==> config.mk <==
export PLATFORM = asap7
export DESIGN_NAME = generador_datos_flat
export DESIGN_NICKNAME = d
export VERILOG_FILES = /design/src/rtl/generador_datos_if.sv /design/src/rtl/generador_datos.sv /design/src/flat_wrapper.sv
export SDC_FILE = /design/constraint.sdc
export NUM_CORES = 1
export LEC_CHECK = 0
export BUFFER_PORTS_ARGS = -buffer_cell BUFx2_ASAP7_75t_R
export CORE_MARGIN = 2
export CORE_UTILIZATION = 55
export CORNER = BC
export DETAILED_ROUTE_END_ITERATION = 8
export PLACE_DENSITY = 0.83
export SLEW_MARGIN = 10
export SYNTH_ARGS = -nofsm -noshare
export SYNTH_HDL_FRONTEND = slang
export SYNTH_SLANG_ARGS = --single-unit
export TNS_END_PERCENT = 30
==> constraint.sdc <==
# times in ps, capacitances in fF
create_clock -name clk -period 420 [get_ports clk]
set_clock_uncertainty 20 [all_clocks]
set_input_delay 21 -clock clk [delete_from_list [all_inputs] [get_ports clk]]
set_output_delay 21 -clock clk [all_outputs]
set_load 5 [all_outputs]
==> src/rtl/generador_datos_if.sv <==
// generador_datos_if: per-lane word/valid/ready bundle of the four-lane word source.
//   data_out_0..3 : lane words {lane_id, seq}    (master -> slave)
//   valid_0..3    : lane word valid              (master -> slave)
//   ready_0..3    : lane sink ready              (slave -> master)
interface generador_datos_if #(
  parameter int unsigned DATA_W = 10
);
  logic [DATA_W-1:0] data_out_0;
  logic [DATA_W-1:0] data_out_1;
  logic [DATA_W-1:0] data_out_2;
  logic [DATA_W-1:0] data_out_3;
  logic              valid_0;
  logic              valid_1;
  logic              valid_2;
  logic              valid_3;
  logic              ready_0;
  logic              ready_1;
  logic              ready_2;
  logic              ready_3;

  modport master (
    output data_out_0, data_out_1, data_out_2, data_out_3,
    output valid_0, valid_1, valid_2, valid_3,
    input  ready_0, ready_1, ready_2, ready_3
  );

  modport slave (
    input  data_out_0, data_out_1, data_out_2, data_out_3,
    input  valid_0, valid_1, valid_2, valid_3,
    output ready_0, ready_1, ready_2, ready_3
  );
endinterface

==> src/rtl/generador_datos.sv <==
// generador_datos: four-lane word source. On start it emits num_words words per lane
// ({lane_id, seq}, seq counting up from seed) under per-lane valid/ready, counts accepted
// words per lane, then parks in DONE until start falls.
//   clk, rst      : clock, synchronous active-high reset
//   i_start       : level run request, sampled in IDLE only
//   i_num_words   : words per lane, latched in LOAD
//   i_seed        : first sequence value, latched in LOAD
//   io_lanes      : per-lane data_out/valid (out) and ready (in)
//   o_sent_0..3   : accepted-word count per lane
//   o_estado      : state code IDLE=0 LOAD=1 SEND=2 DONE=4 (feeds the receive-side counter)
//   o_busy/o_done : high in LOAD/SEND, high in DONE
//   o_error       : stall-timeout abort flag
// Optional feature: define GENERADOR_TIMEOUT_EN to abort a run when any lane stalls
// 15 consecutive cycles; otherwise SEND waits forever and o_error is tied low.
module generador_datos #(
  parameter int unsigned SEED_W = 8,
  parameter int unsigned CNT_W  = 5
) (
  input  logic                  clk,
  input  logic                  rst,
  input  logic                  i_start,
  input  logic [CNT_W-1:0]      i_num_words,
  input  logic [SEED_W-1:0]     i_seed,
  generador_datos_if.master     io_lanes,
  output logic [CNT_W-1:0]      o_sent_0,
  output logic [CNT_W-1:0]      o_sent_1,
  output logic [CNT_W-1:0]      o_sent_2,
  output logic [CNT_W-1:0]      o_sent_3,
  output logic [3:0]            o_estado,
  output logic                  o_busy,
  output logic                  o_done,
  output logic                  o_error
);

  typedef enum logic [3:0] {
    StIdle = 4'd0,
    StLoad = 4'd1,
    StSend = 4'd2,
    StDone = 4'd4
  } state_e;

  state_e              r_state, w_state_d;
  logic                r_busy, r_done;
  logic [CNT_W-1:0]    r_num;
  logic [3:0]          r_valid;
  logic [SEED_W-1:0]   r_seq   [4];
  logic [CNT_W-1:0]    r_sent  [4];
  logic [SEED_W+1:0]   r_data  [4];
  logic [3:0]          w_ready, w_xfer;
  logic                w_all_done, w_timeout;

  assign w_ready    = {io_lanes.ready_3, io_lanes.ready_2, io_lanes.ready_1, io_lanes.ready_0};
  assign w_xfer     = r_valid & w_ready;
  // valid only ever drops on a lane's final transfer (or abort), so in SEND it marks completion
  assign w_all_done = ~|r_valid;

`ifdef GENERADOR_TIMEOUT_EN
  logic [3:0] r_stall [4];
  logic       r_error;

  always_ff @(posedge clk) begin
    for (int k = 0; k < 4; k++) begin
      if (rst || (r_state != StSend)) begin
        r_stall[k] <= '0;
      end else if (r_valid[k] && !w_ready[k]) begin
        r_stall[k] <= r_stall[k] + 4'd1;
      end else begin
        r_stall[k] <= '0;
      end
    end
  end

  always_comb begin
    w_timeout = 1'b0;
    for (int k = 0; k < 4; k++) begin
      if (r_stall[k] == 4'd15) w_timeout = 1'b1;
    end
  end

  always_ff @(posedge clk) begin
    if (rst) begin
      r_error <= 1'b0;
    end else if (r_state == StLoad) begin
      r_error <= 1'b0;
    end else if ((r_state == StSend) && w_timeout) begin
      r_error <= 1'b1;
    end
  end

  assign o_error = r_error;
`else
  assign w_timeout = 1'b0;
  assign o_error   = 1'b0;
`endif

  // State register plus registered status outputs.
  always_ff @(posedge clk) begin
    if (rst) begin
      r_state <= StIdle;
      r_busy  <= 1'b0;
      r_done  <= 1'b0;
    end else begin
      r_state <= w_state_d;
      r_busy  <= (w_state_d == StLoad) || (w_state_d == StSend);
      r_done  <= (w_state_d == StDone);
    end
  end

  always_comb begin
    w_state_d = r_state;
    case (r_state)
      StIdle:  if (i_start) w_state_d = StLoad;
      StLoad:  w_state_d = (i_num_words == '0) ? StDone : StSend;
      StSend:  if (w_timeout || w_all_done) w_state_d = StDone;
      StDone:  if (!i_start) w_state_d = StIdle;
      default: w_state_d = StIdle;
    endcase
  end

  // Lane datapath.
  always_ff @(posedge clk) begin
    if (rst) begin
      r_num   <= '0;
      r_valid <= '0;
      for (int k = 0; k < 4; k++) begin
        r_seq[k]  <= '0;
        r_sent[k] <= '0;
        r_data[k] <= '0;
      end
    end else begin
      case (r_state)
        StLoad: begin
          r_num <= i_num_words;
          for (int k = 0; k < 4; k++) begin
            r_sent[k] <= '0;
            r_seq[k]  <= i_seed;
            if (i_num_words != '0) begin
              r_valid[k] <= 1'b1;
              r_data[k]  <= {2'(k), i_seed};
            end
          end
        end
        StSend: begin
          for (int k = 0; k < 4; k++) begin
            if (w_xfer[k]) begin
              r_sent[k] <= r_sent[k] + 1'b1;
              r_seq[k]  <= r_seq[k] + 1'b1;
              // last word stays on data_out after acceptance
              if ((r_sent[k] + 1'b1) == r_num) begin
                r_valid[k] <= 1'b0;
              end else begin
                r_data[k] <= {2'(k), SEED_W'(r_seq[k] + 1'b1)};
              end
            end
          end
          // abort overrides; transfers completing on this edge are still counted
          if (w_timeout) r_valid <= '0;
        end
        default: r_valid <= '0;
      endcase
    end
  end

  assign io_lanes.valid_0    = r_valid[0];
  assign io_lanes.valid_1    = r_valid[1];
  assign io_lanes.valid_2    = r_valid[2];
  assign io_lanes.valid_3    = r_valid[3];
  assign io_lanes.data_out_0 = r_data[0];
  assign io_lanes.data_out_1 = r_data[1];
  assign io_lanes.data_out_2 = r_data[2];
  assign io_lanes.data_out_3 = r_data[3];
  assign o_sent_0            = r_sent[0];
  assign o_sent_1            = r_sent[1];
  assign o_sent_2            = r_sent[2];
  assign o_sent_3            = r_sent[3];
  assign o_estado            = r_state;
  assign o_busy              = r_busy;
  assign o_done              = r_done;

endmodule

==> src/flat_wrapper.sv <==
// flat-port wrapper written by rule: the top's interface ports become plain ports
module generador_datos_flat 
#(
  parameter int unsigned SEED_W = 8,
  parameter int unsigned CNT_W  = 5
)
  (clk, rst, i_start, i_num_words, i_seed, o_sent_0, o_sent_1, o_sent_2, o_sent_3, o_estado, o_busy, o_done, o_error, io_lanes_data_out_0, io_lanes_data_out_1, io_lanes_data_out_2, io_lanes_data_out_3, io_lanes_valid_0, io_lanes_valid_1, io_lanes_valid_2, io_lanes_valid_3, io_lanes_ready_0, io_lanes_ready_1, io_lanes_ready_2, io_lanes_ready_3);
  generador_datos_if io_lanes_i ();
  input  logic clk;
  input  logic rst;
  input  logic i_start;
  input  logic [CNT_W-1:0] i_num_words;
  input  logic [SEED_W-1:0] i_seed;
  output logic [CNT_W-1:0] o_sent_0;
  output logic [CNT_W-1:0] o_sent_1;
  output logic [CNT_W-1:0] o_sent_2;
  output logic [CNT_W-1:0] o_sent_3;
  output logic [3:0] o_estado;
  output logic o_busy;
  output logic o_done;
  output logic o_error;
  output wire logic [$bits(io_lanes_i.data_out_0)-1:0] io_lanes_data_out_0;
  output wire logic [$bits(io_lanes_i.data_out_1)-1:0] io_lanes_data_out_1;
  output wire logic [$bits(io_lanes_i.data_out_2)-1:0] io_lanes_data_out_2;
  output wire logic [$bits(io_lanes_i.data_out_3)-1:0] io_lanes_data_out_3;
  output wire logic [$bits(io_lanes_i.valid_0)-1:0] io_lanes_valid_0;
  output wire logic [$bits(io_lanes_i.valid_1)-1:0] io_lanes_valid_1;
  output wire logic [$bits(io_lanes_i.valid_2)-1:0] io_lanes_valid_2;
  output wire logic [$bits(io_lanes_i.valid_3)-1:0] io_lanes_valid_3;
  input wire logic [$bits(io_lanes_i.ready_0)-1:0] io_lanes_ready_0;
  input wire logic [$bits(io_lanes_i.ready_1)-1:0] io_lanes_ready_1;
  input wire logic [$bits(io_lanes_i.ready_2)-1:0] io_lanes_ready_2;
  input wire logic [$bits(io_lanes_i.ready_3)-1:0] io_lanes_ready_3;
  assign io_lanes_data_out_0 = io_lanes_i.data_out_0;
  assign io_lanes_data_out_1 = io_lanes_i.data_out_1;
  assign io_lanes_data_out_2 = io_lanes_i.data_out_2;
  assign io_lanes_data_out_3 = io_lanes_i.data_out_3;
  assign io_lanes_valid_0 = io_lanes_i.valid_0;
  assign io_lanes_valid_1 = io_lanes_i.valid_1;
  assign io_lanes_valid_2 = io_lanes_i.valid_2;
  assign io_lanes_valid_3 = io_lanes_i.valid_3;
  assign io_lanes_i.ready_0 = io_lanes_ready_0;
  assign io_lanes_i.ready_1 = io_lanes_ready_1;
  assign io_lanes_i.ready_2 = io_lanes_ready_2;
  assign io_lanes_i.ready_3 = io_lanes_ready_3;
  generador_datos #(.SEED_W(SEED_W), .CNT_W(CNT_W)) u_core (.clk(clk), .rst(rst), .i_start(i_start), .i_num_words(i_num_words), .i_seed(i_seed), .io_lanes(io_lanes_i), .o_sent_0(o_sent_0), .o_sent_1(o_sent_1), .o_sent_2(o_sent_2), .o_sent_3(o_sent_3), .o_estado(o_estado), .o_busy(o_busy), .o_done(o_done), .o_error(o_error));
endmodule
==> Word-level counts from Yosys, hierarchy flattened <==
Memories as Yosys holds them, arrays and structs flattened.
Index checks and enable logic that the tools add are counted.
{ "totals": {"output_inout_bits": 71, "in_bits": 20, "regBits": 15, "n_memories": 3, "mem_bits_rw": 92} }
{ "classes": {"bitwise": 25, "muxes": 84, "n_eq_ne": 19, "addsub": 8, "reduce_logical": 9} }
{ "memory_table": {"columns": ["name", "depth", "word_bits", "read_ports", "rd_clocked_by_memory_dff", "wr", "line_no", "source"], "rows": [
  ["u_core.r_data", 4, 10, 4, 0, 4, "generador_datos.sv:48", "logic [SEED_W+1:0] r_data [4];"],
  ["u_core.r_seq", 4, 8, 4, 0, 4, "generador_datos.sv:46", "logic [SEED_W-1:0] r_seq [4];"],
  ["u_core.r_sent", 4, 5, 4, 0, 4, "generador_datos.sv:47", "logic [CNT_W-1:0] r_sent [4];"]
]} }
{ "ops": {"columns": ["op", "n"], "rows": [
  ["10-bit 2-to-1 mux", 8],
  ["8-bit 2-to-1 mux", 8],
  ["1-bit 2-to-1 mux", 54],
  ["5-bit 2-to-1 mux", 8],
  ["8-bit by 1-bit adder with 8-bit output, second input constant", 4],
  ["1-bit OR", 24],
  ["5-bit by 1-bit adder with 5-bit output, second input constant", 4],
  ["5-bit equality test", 4],
  ["2-bit by 1-bit != test with 1-bit output, second input constant", 9],
  ["4-bit one-hot mux with 4 select lines", 1],
  ["4-bit 2-to-1 mux", 3],
  ["3-bit AND reduction", 4],
  ["4-bit by 1-bit equality test with 1-bit output, second input constant", 2],
  ["4-bit by 2-bit equality test with 1-bit output, second input constant", 2],
  ["4-bit by 3-bit equality test with 1-bit output, second input constant", 2],
  ["4-bit one-hot mux with 2 select lines", 1],
  ["5-bit zero test", 1],
  ["5-bit nonzero test", 1],
  ["4-bit AND", 1],
  ["4-bit zero test", 1],
  ["4-bit OR reduction", 1],
  ["3-bit 2-to-1 mux", 1],
  ["1-bit logical OR", 1]
]} }

==> Longest topological paths before layout <==
Gate-level depths: netlist of the first run.
An unclocked memory read counts as a cell.
{ "depth": {"ltp_word": 9, "ltp_mapped": 10, "mapped_depth_nobuf": 7} }

==> Worst setup path before layout of the first run <==
No wires, ideal clock.
{ "synth_timing": {"kind": "reg-to-reg", "start": "register u_core.o_done (netlist name)", "end": "memory u_core.r_data[0][3] in the netlist's numbering", "setup_time_ps": 15.1, "stages_incl_launch_ff": 9, "synth_period_minus_slack_ps": 269.0, "required_time_ps": 384.9, "n_path_buf": 1, "slack_ps": 151.0, "arrival_ps": 233.9, "path_cell_list": "DFFHQNx1 > INVx5 > OR4x2 > OR3x1 > BUFx6f > AOI21x1 > AO221x2 > AND3x1 > OA31x2"} }
{ "synth_lines": {"columns": ["element", "line_no"], "rows": [
  ["end: declaration", "generador_datos.sv:48"]
]} }

==> impl_metrics.env, run 1 <==
export IMPL_yosysUniqueCellTypes=43
export IMPL_cap_viol_max_count=0
export IMPL_report_power_total_uw=880
export IMPL_power_switching_uw=247
export IMPL_ios=91
export IMPL_nets=804
export IMPL_fmax_mhz=3330
export IMPL_fp_dieW_um=16.3
export IMPL_path_class="reg -> reg"
export IMPL_seqPwrFrac=0.471
export IMPL_synth_top_cell_by_area="DFFHQNx1"
export IMPL_htree_levels=3
export IMPL_antenna_left=0
export IMPL_ys_warn_count=1
export IMPL_period_share=0.716
export IMPL_clk_latency_ps=50
export IMPL_worstPathRequired_ps=442
export IMPL_comb_power_share=0.219
export IMPL_endpoint_kind="flop"
export IMPL_clkTransAtPathRegs_ps=22
export IMPL_ir_drop_v=0.00258
export IMPL_grt_overflow=0
export IMPL_area_growth_pct=14.1
export IMPL_wire_per_inst_um=2.17
export IMPL_grt_pass1_vias=5853
export IMPL_cts_buffers=9
export IMPL_slowest_stage="DFFHQNx1"
export IMPL_p_int_uw=633
export IMPL_crit_path_max_incr_delay_ps=61
export IMPL_tns_ps=0
export IMPL_async_reset_ff_frac=0
export IMPL_std_cell_rows=45
export IMPL_drive_gt1_frac=0.390
export IMPL_port_buffers=84
export IMPL_wirelength_um=1910
export IMPL_avgSynthCellArea_um2=0.124
export IMPL_netlist_area_um2=83.7
export IMPL_clockBufferDepth=2
export IMPL_ys_ff_latch=100
export IMPL_p_per_area_nw_per_um2=9220
export IMPL_setup_viol=0
export IMPL_viasPerCell=7.43
export IMPL_die_h_um=16.3
export IMPL_outcome="finished clean"
export IMPL_place_gp_congestion=0.580
export IMPL_routed_via_count=6527
export IMPL_fill_cells=765
export IMPL_rsz0062_at_grt="no"
export IMPL_relSlewSlack=0.716
export IMPL_initial_core_util=0.562
export IMPL_cts_sinks=100
export IMPL_grt_pass1_wl_um=2960
export IMPL_grt_max_degree=30
export IMPL_dp_hpwl_um=1430
export IMPL_drv_slew=0
export IMPL_ys_seq_area_frac=0.349
export IMPL_synthTopCellsByArea="DFFHQNx1 35%, AO21x1 6.4%, XNOR2x2 5.9%"
export IMPL_synthCells=673
export IMPL_firstDrtPassIters=4
export IMPL_yosysMostFrequentCell="INVx1"
export IMPL_post_place_ws_ps=106
export IMPL_drt_iter0_markers=170
export IMPL_drc_errors=0
export IMPL_cts_root_buf="BUFx4"
export IMPL_cts_tree="done"
export IMPL_instances_no_fill=879
export IMPL_core_area_um2=149
export IMPL_hold_violations=0
export IMPL_fin_ws_ps=119
export IMPL_grt_usage=0.0861
export IMPL_p_leak_uw=0.0613
export IMPL_synth_common_cells="108 x INVx1, 100 x DFFHQNx1, 61 x AO21x1"
export IMPL_swShare=0.281
export IMPL_diodes=0
export IMPL_startpoint_type="flop"
export IMPL_cp_cell_sequence="INVx5 -> OR4x2 -> OR3x1 -> AOI21x1 -> AO221x2 -> AND3x1 -> OA31x2"
export IMPL_period_needed_ps=301
export IMPL_place_inst=811
export IMPL_dieArea_um2=267
export IMPL_cp_max_fo=8
export IMPL_tightest_slew_ps=91.0
export IMPL_post_cts_resize_count=0
export IMPL_yosysTopAreaCellShare=0.349
export IMPL_worstPathArrival_ps=322
export IMPL_clkPwrFrac=0.310
export IMPL_synthFlopType="DFFHQNx1"
export IMPL_holdCritPathClass="in -> reg"
## power groups by stage
stage | Combinational (µW) | Clock, µW | Sequential, µW
finish | 192 | 273 | 415
global placement | 178 | 0 | 428
global route | 200 | 285 | 416
floorplan | 155 | 0 | 422
detailed placement | 180 | 0 | 429
CTS | 192 | 275 | 415
## layout make-up
| cell class | instances | area (µm²) | share of cell area |
|---|---|---|---|
| Timing Repair Buffer | 137 | 10.0 | 0.105 |
| Clock buffer | 16 | 2.45 | 0.0257 |
| Multi-Input combinational cell | 420 | 46.1 | 0.483 |
| Tap cell | 90 | 2.62 | 0.0275 |
| Inverter | 110 | 4.90 | 0.0513 |
| Tie cell | 6 | 0.262 | 0.00275 |
| Sequential cell | 100 | 29.2 | 0.305 |
## metal layers
metal,routed length (µm),track usage,vias up
M5,75,0.0270,0
M2,651,0.186,3428
M3,961,0.180,502
M1,-,-,2517
M7,0,0,-
M4,219,0.0225,80
M6,0,0,0
## logic make-up after synthesis
group | Yosys count | synth area share
and+or+nand+nor | 180 | 0.201
other | 1 | 0.000523
AOI/OAI and AO/OA | 198 | 0.269
buffers and inverters | 152 | 0.100
xor gates and xnor gates | 42 | 0.0810
DFF | 100 | 0.349
## critical path, delay by kind of cell, from the launching register on
family	cells	cell delay, ps
AND/OR/NAND/NOR	3	108
buffers and inverters	1	10
AO/OA/AOI/OAI	3	89
flip-flops	1	61
## state kept, by name, summed over array words and instances, names as in the netlist
signal,count
u_core.o_busy,1
u_core.o_done,1
u_core.o_estado,2
u_core.r_data,35
u_core.r_num,5
u_core.r_sent,20
u_core.r_seq,32
u_core.r_valid,4
## placed cells by master (no fill, tap or decap), types with 7 or more instances in the layout
cell and n:
INVx1 108, OR2x2 20, OR4x1 7, OR3x1 24, AO221x1 17, BUFx4 9
OA21x2 39, BUFx2 137, XNOR2x2 31, AND2x2 22, NOR2x1 15, AOI21x1 7
NAND2x1 34, AND4x1 7, AND3x1 33, AO22x1 14, XOR2x2 8, OAI21x1 12
OA211x2 8, DFFHQNx1 100, AO32x1 19, AO21x1 61
## final timing paths
kind	from	to	slack, ps	depth (start not counted)
worst max-delay path	u_core.o_done	u_core.r_data[0][3]	119	7
worst min-delay path	io_lanes_ready_0	u_core.r_valid[0]	4	5
worst max register to register	u_core.o_done	u_core.r_data[0][3]	119	7
worst min register to register	u_core.r_data[3][4]	u_core.r_data[3][4]	16	1
## what timing repair did
item	in CTS	in global routing
hold endpoints to repair	81	0
setup buffers	0	0
hold buffers	52	0
## metrics by stage
stage	util	area [µm²]	hold slack [ps]
6_report	0.641	95.5	3.52
5_1_grt	0.641	95.5	1.83
4_1_cts	0.641	95.5	1.70
3_5_place_dp	0.599	89.2	15.3
3_3_place_gp	0.599	89.2	15.1
2_1_floorplan	-	83.9	4.58
Power figures use the tool's default switching activity.
==> inputs of run 2 (changes only) <==
ABC_AREA = 1   (was not set)
clock period = 310 ps   (was 420 ps; I/O delays follow)
==> run 2 against run 1 <==
Against the previous run:
- utilization grew 0.47 points
- sequential power grew 33%
- sequential share of layout area shrank 3.0 points
- flip-flop and latch count is the same
- non-clock buffer count grew 26
- count of clock-buffer cells in the layout shrank 2
- highest routed layer unchanged
==> impl_metrics.env, run 2 <==
export IMPL_outcome="finished clean"
export IMPL_drv_slew=0
export IMPL_seqPwrFrac=0.509
export IMPL_cts_buffers=9
export IMPL_p_leak_uw=0.0680
export IMPL_post_place_ws_ps=27.9
export IMPL_cts_sinks=100
export IMPL_multi_input_area_um2=54.0
export IMPL_worstPathArrival_ps=320
export IMPL_swShare=0.313
export IMPL_wire_per_inst_um=1.91
export IMPL_ys_seq_area_frac=0.315
export IMPL_synth_top_cell_by_area="DFFHQNx1"
export IMPL_synthCells=755
export IMPL_place_inst=917
export IMPL_startpoint_type="flop"
export IMPL_hold_violations=0
export IMPL_period_share=0.960
export IMPL_holdCritPathClass="in -> reg"
export IMPL_instances_no_fill=994
export IMPL_ios=91
export IMPL_rsz0062_at_grt="no"
export IMPL_synthTopCellsByArea="DFFHQNx1 32%, AOI21x1 7.7%, OAI21x1 7.1%"
export IMPL_initial_core_util=0.565
export IMPL_cp_max_fo=11
export IMPL_relSlewSlack=0.790
export IMPL_clkPwrFrac=0.252
export IMPL_drive_gt1_frac=0.314
export IMPL_grt_max_degree=21
export IMPL_cp_cell_sequence="NOR2x2 -> NAND2x2 -> NAND2x1 -> AOI21x1 -> NOR2x1 -> NAND2x1 -> OAI21x1 -> NAND2x2 -> INVx2 -> OAI21x1 -> BUFx2"
export IMPL_tightest_slew_ps=67.3
export IMPL_async_reset_ff_frac=0
export IMPL_final_seq_area_um2=29.2
export IMPL_core_area_um2=164
export IMPL_cap_viol_max_count=0
export IMPL_fin_hold_ws_ps=1.58
export IMPL_diodes=0
export IMPL_place_gp_congestion=0.587
export IMPL_port_buffers=84
export IMPL_ys_ff_latch=100
export IMPL_period_needed_ps=298
export IMPL_grt_usage=0.0801
export IMPL_avgSynthCellArea_um2=0.123
export IMPL_antenna_left=0
export IMPL_fmax_mhz=3360
export IMPL_largest_reg_flops=35
export IMPL_area_growth_pct=14.3
export IMPL_htree_levels=3
export IMPL_clkTransAtPathRegs_ps=23
export IMPL_viasPerCell=6.79
export IMPL_post_cts_resize_count=0
export IMPL_regMostFlops="u_core.r_data"
export IMPL_ys_warn_count=1
export IMPL_endpoint_kind="flop"
export IMPL_yosysUniqueCellTypes=38
export IMPL_p_int_uw=744
export IMPL_drt_iter0_markers=198
export IMPL_power_switching_uw=340
export IMPL_dp_hpwl_um=1500
export IMPL_netlist_area_um2=92.5
export IMPL_fin_ws_ps=12.4
export IMPL_firstDrtPassIters=4
export IMPL_cts_root_buf="BUFx4"
export IMPL_yosysMostFrequentCell="INVx1"
export IMPL_nets=916
export IMPL_synth_common_cells="112 x INVx1, 100 x DFFHQNx1, 70 x NAND2x1"
export IMPL_cts_tree="done"
export IMPL_clockBufferDepth=2
export IMPL_post_dp_cell_area_um2=99.7
export IMPL_grt_pass1_vias=6128
export IMPL_final_cell_mix="149 x BUFx2, 112 x INVx1, 100 x DFFHQNx1, 70 x NAND2x1, 68 x NOR2x1"
export IMPL_final_area_um2=106
export IMPL_grt_overflow=0
export IMPL_grt_pass1_wl_um=3020
export IMPL_worstPathRequired_ps=332
export IMPL_wirelength_um=1900
export IMPL_tns_ps=0
export IMPL_std_cell_rows=47
export IMPL_comb_power_share=0.240
export IMPL_die_h_um=17.0
export IMPL_fill_cells=878
export IMPL_path_class="reg -> reg"
export IMPL_dieArea_um2=288
export IMPL_ir_drop_v=0.00368
export IMPL_clk_latency_ps=50
export IMPL_cts_setup_buffers=0
export IMPL_slowest_stage="DFFHQNx1"
export IMPL_fp_dieW_um=17.0
export IMPL_synthFlopType="DFFHQNx1"
export IMPL_drc_errors=0
export IMPL_crit_path_max_incr_delay_ps=65
export IMPL_yosysTopAreaCellShare=0.315
export IMPL_largestRegisters="u_core.r_data: 35 flops, u_core.r_seq: 32 flops, u_core.r_sent: 20 flops"
export IMPL_p_per_area_nw_per_um2=10200
export IMPL_mostFrequentLayoutCell="BUFx2"
export IMPL_setup_viol=0
export IMPL_routed_via_count=6752
==> run 2: worst max-delay path: cells and delay by family, from the launching register on <==
kind,cells,cell delay (ps)
AND/OR/NAND/NOR,6,115
flip-flops,1,65
AO/OA/AOI/OAI,3,48
buffers and inverters,2,36
==> run 2: final cells by class <==
type,count,area share
Multi-Input combinational cell,489,0.511
Clock inverter,1,0.000689
Tap cell,94,0.0259
Tie cell,6,0.00248
Timing Repair Buffer,163,0.115
Clock buffer,14,0.0141
Inverter,127,0.0550
Sequential cell,100,0.276
==> run 2: cell families after synthesis <==
family / after synthesis / synth area share
AND/OR/NAND/NOR: 251 / 0.276
AO/OA/AOI/OAI: 206 / 0.252
buffers and inverters: 165 / 0.100
flip-flops: 100 / 0.315
XOR/XNOR: 32 / 0.0560
other: 1 / 0.000473
==> run 2: stage by stage <==
step           total power, µW  utilization
2_1_floorplan              770            -
3_3_place_gp               812        0.609
3_5_place_dp               813        0.609
4_1_cts                   1080        0.646
5_1_grt                   1110        0.646
6_report                  1080        0.646
==> run 2: path summary, 6_finish.rpt <==
kind,cells past startpoint,end,slack (ps),startpoint
worst max-delay path,11,u_core.r_data[1][1],12,u_core.r_sent[1][1]
worst min-delay path,6,u_core.r_seq[3][6],2,i_seed[6]
worst max register to register,11,u_core.r_data[1][1],12,u_core.r_sent[1][1]
worst min register to register,1,u_core.r_data[2][3],15,u_core.r_data[2][3]
==> run 2: layer usage <==
layer / global-route usage / share of wire / wire length, µm / vias to the layer above
M7: 0 / 0 / 0 / -
M6: 0 / 0 / 0 / 0
M5: 0.0211 / 0.034 / 65 / 0
M4: 0.0247 / 0.11 / 215 / 59
M3: 0.158 / 0.47 / 898 / 380
M2: 0.185 / 0.38 / 718 / 3592
M1: - / - / - / 2721
==> run 2: power groups by stage <==
| stage | Combinational [µW] | Clock (µW) | Sequential, µW |
|---|---|---|---|
| 2_1_floorplan | 204 | 0 | 567 |
| 3_3_place_gp | 241 | 0 | 571 |
| 3_5_place_dp | 242 | 0 | 571 |
| 4_1_cts | 260 | 271 | 552 |
| 5_1_grt | 271 | 285 | 553 |
| 6_report | 260 | 273 | 551 |
==> run 2: repair_timing <==
item,4_1_cts,5_1_grt
endpoints found under the setup margin,0,0
hold buffers,62,0
endpoints found under the hold margin,88,0
==> inputs of run 3 (changes only) <==
MAX_ROUTING_LAYER = M5   (was not set)
==> run 3 against run 2 <==
Against the previous run:
- die area is the same
- critical path depth did not move
- clock power rose by 26%
- setup slack lost 0.45 ps
- combinational power barely moved
- final cell count rose by 0.30%
- utilization up 0.48 points
- via count shrank 0.16%
- non-clock buffer count rose by 2
- first-iteration DRC count fell by 22%
- largest cell class unchanged
==> impl_metrics.env, run 3 (synthesis results as in run 2) <==
export IMPL_outcome="finished clean"
export IMPL_clk_latency_ps=50
export IMPL_wirelength_um=1940
export IMPL_p_leak_uw=0.0688
export IMPL_antenna_left=0
export IMPL_fmax_mhz=3360
export IMPL_port_buffers=84
export IMPL_grt_pass1_wl_um=3070
export IMPL_clkTransAtPathRegs_ps=23
export IMPL_cts_buffers=9
export IMPL_drv_slew=0
export IMPL_grt_overflow=0
export IMPL_cts_root_buf="BUFx4"
export IMPL_drc_errors=0
export IMPL_viasPerCell=6.76
export IMPL_final_core_util=0.651
export IMPL_grt_pass1_vias=6283
export IMPL_rsz0062_at_grt="no"
export IMPL_cp_max_fo=11
export IMPL_htree_levels=3
export IMPL_grtUsagem3=0.163
export IMPL_period_needed_ps=298
export IMPL_drive_gt1_frac=0.317
export IMPL_firstDrtPassIters=3
export IMPL_holdCritPathClass="in -> reg"
export IMPL_largestRegisters="u_core.r_data: 35 flops, u_core.r_seq: 32 flops, u_core.r_sent: 20 flops"
export IMPL_period_share=0.961
export IMPL_setup_viol=0
export IMPL_regMostFlops="u_core.r_data"
export IMPL_grt_max_degree=21
export IMPL_clockBufferDepth=2
export IMPL_endpoint_kind="flop"
export IMPL_path_class="reg -> reg"
export IMPL_wire_per_inst_um=1.94
export IMPL_dp_hpwl_um=1520
export IMPL_drt_iter0_markers=154
export IMPL_grt_use_m4=0.0221
export IMPL_cap_viol_max_count=0
export IMPL_fp_dieW_um=17.0
export IMPL_worstPathRequired_ps=333
export IMPL_die_h_um=17.0
export IMPL_ir_drop_v=0.00320
export IMPL_grt_usage=0.106
export IMPL_tightest_slew_ps=68.2
export IMPL_use_m2=0.186
export IMPL_dieArea_um2=288
export IMPL_worstPathArrival_ps=321
export IMPL_fill_cells=876
export IMPL_initial_core_util=0.565
export IMPL_area_growth_pct=15.2
export IMPL_std_cell_rows=47
export IMPL_final_cell_mix="149 x BUFx2, 112 x INVx1, 100 x DFFHQNx1, 70 x NAND2x1, 68 x NOR2x1"
export IMPL_startpoint_type="flop"
export IMPL_nets=918
export IMPL_cts_sinks=100
export IMPL_place_gp_congestion=0.659
export IMPL_report_power_total_uw=1160
export IMPL_mostFrequentLayoutCell="BUFx2"
export IMPL_cts_setup_buffers=0
export IMPL_relSlewSlack=0.787
export IMPL_hold_violations=0
export IMPL_ios=91
export IMPL_cts_tree="done"
export IMPL_tns_ps=0
export IMPL_routed_via_count=6741
export IMPL_core_area_um2=164
export IMPL_diodes=0
export IMPL_busiest_layer="M2"
export IMPL_largest_reg_flops=35
export IMPL_p_per_area_nw_per_um2=10900
==> run 3: final cells by class <==
class                      instances  area [µm²]  area share
inverter                         127        5.82      0.0546
multi-input combinational        489        54.0       0.507
timing repair buffer             165        12.3       0.116
tie                                6       0.262     0.00246
sequential                       100        29.2       0.274
clock buffer                      15        2.13      0.0200
tap                               94        2.74      0.0257
clock inverter                     1      0.0729    0.000684
==> run 3: power by group <==
group	switching, µW	internal [µW]
logic	157	104
registers	24.0	527
clock network	168	177
==> run 3: final timing paths <==
kind,startpoint,to,slack (ps),cells past startpoint
max,u_core.r_sent[1][1],u_core.r_data[1][1],12,11
min,i_seed[3],u_core.r_seq[1][3],3,5
max reg2reg,u_core.r_sent[1][1],u_core.r_data[1][1],12,11
min reg2reg,u_core.r_data[2][5],u_core.r_data[2][5],15,1
==> run 3: critical path, cell delays in order (launching register included) <==
cell and delay, ps:
DFFHQNx1 66, NOR2x2 28, NAND2x2 16, NAND2x1 9
AOI21x1 10, NOR2x1 12, NAND2x1 11, OAI21x1 26
NAND2x2 38, INVx2 21, OAI21x1 13, BUFx2 15
==> run 3: per-stage QoR <==
step	worst slack, ps	area (µm²)	hold slack (ps)	cells
floorplan	63.1	92.7	-9.77	760
global route	3.55	107	1.35	997
detailed placement	28.7	99.7	9.96	917
finish	12.0	107	3.05	997
CTS	16.7	107	1.39	997
global placement	31.5	99.7	9.81	917
==> run 3: routing by layer <==
layer  wire length, µm  vias to the layer above
M6                   0                        0
M4                 173                       67
M7                   0                        -
M2                 751                     3607
M1                   -                     2726
M5                  78                        0
M3                 934                      341
==> run 3: timing repair <==
item | CTS | global route
gates resized for setup | 0 | 0
endpoints found under the setup margin | 0 | 0
endpoints found under the hold margin | 88 | 0
hold buffers | 64 | 0
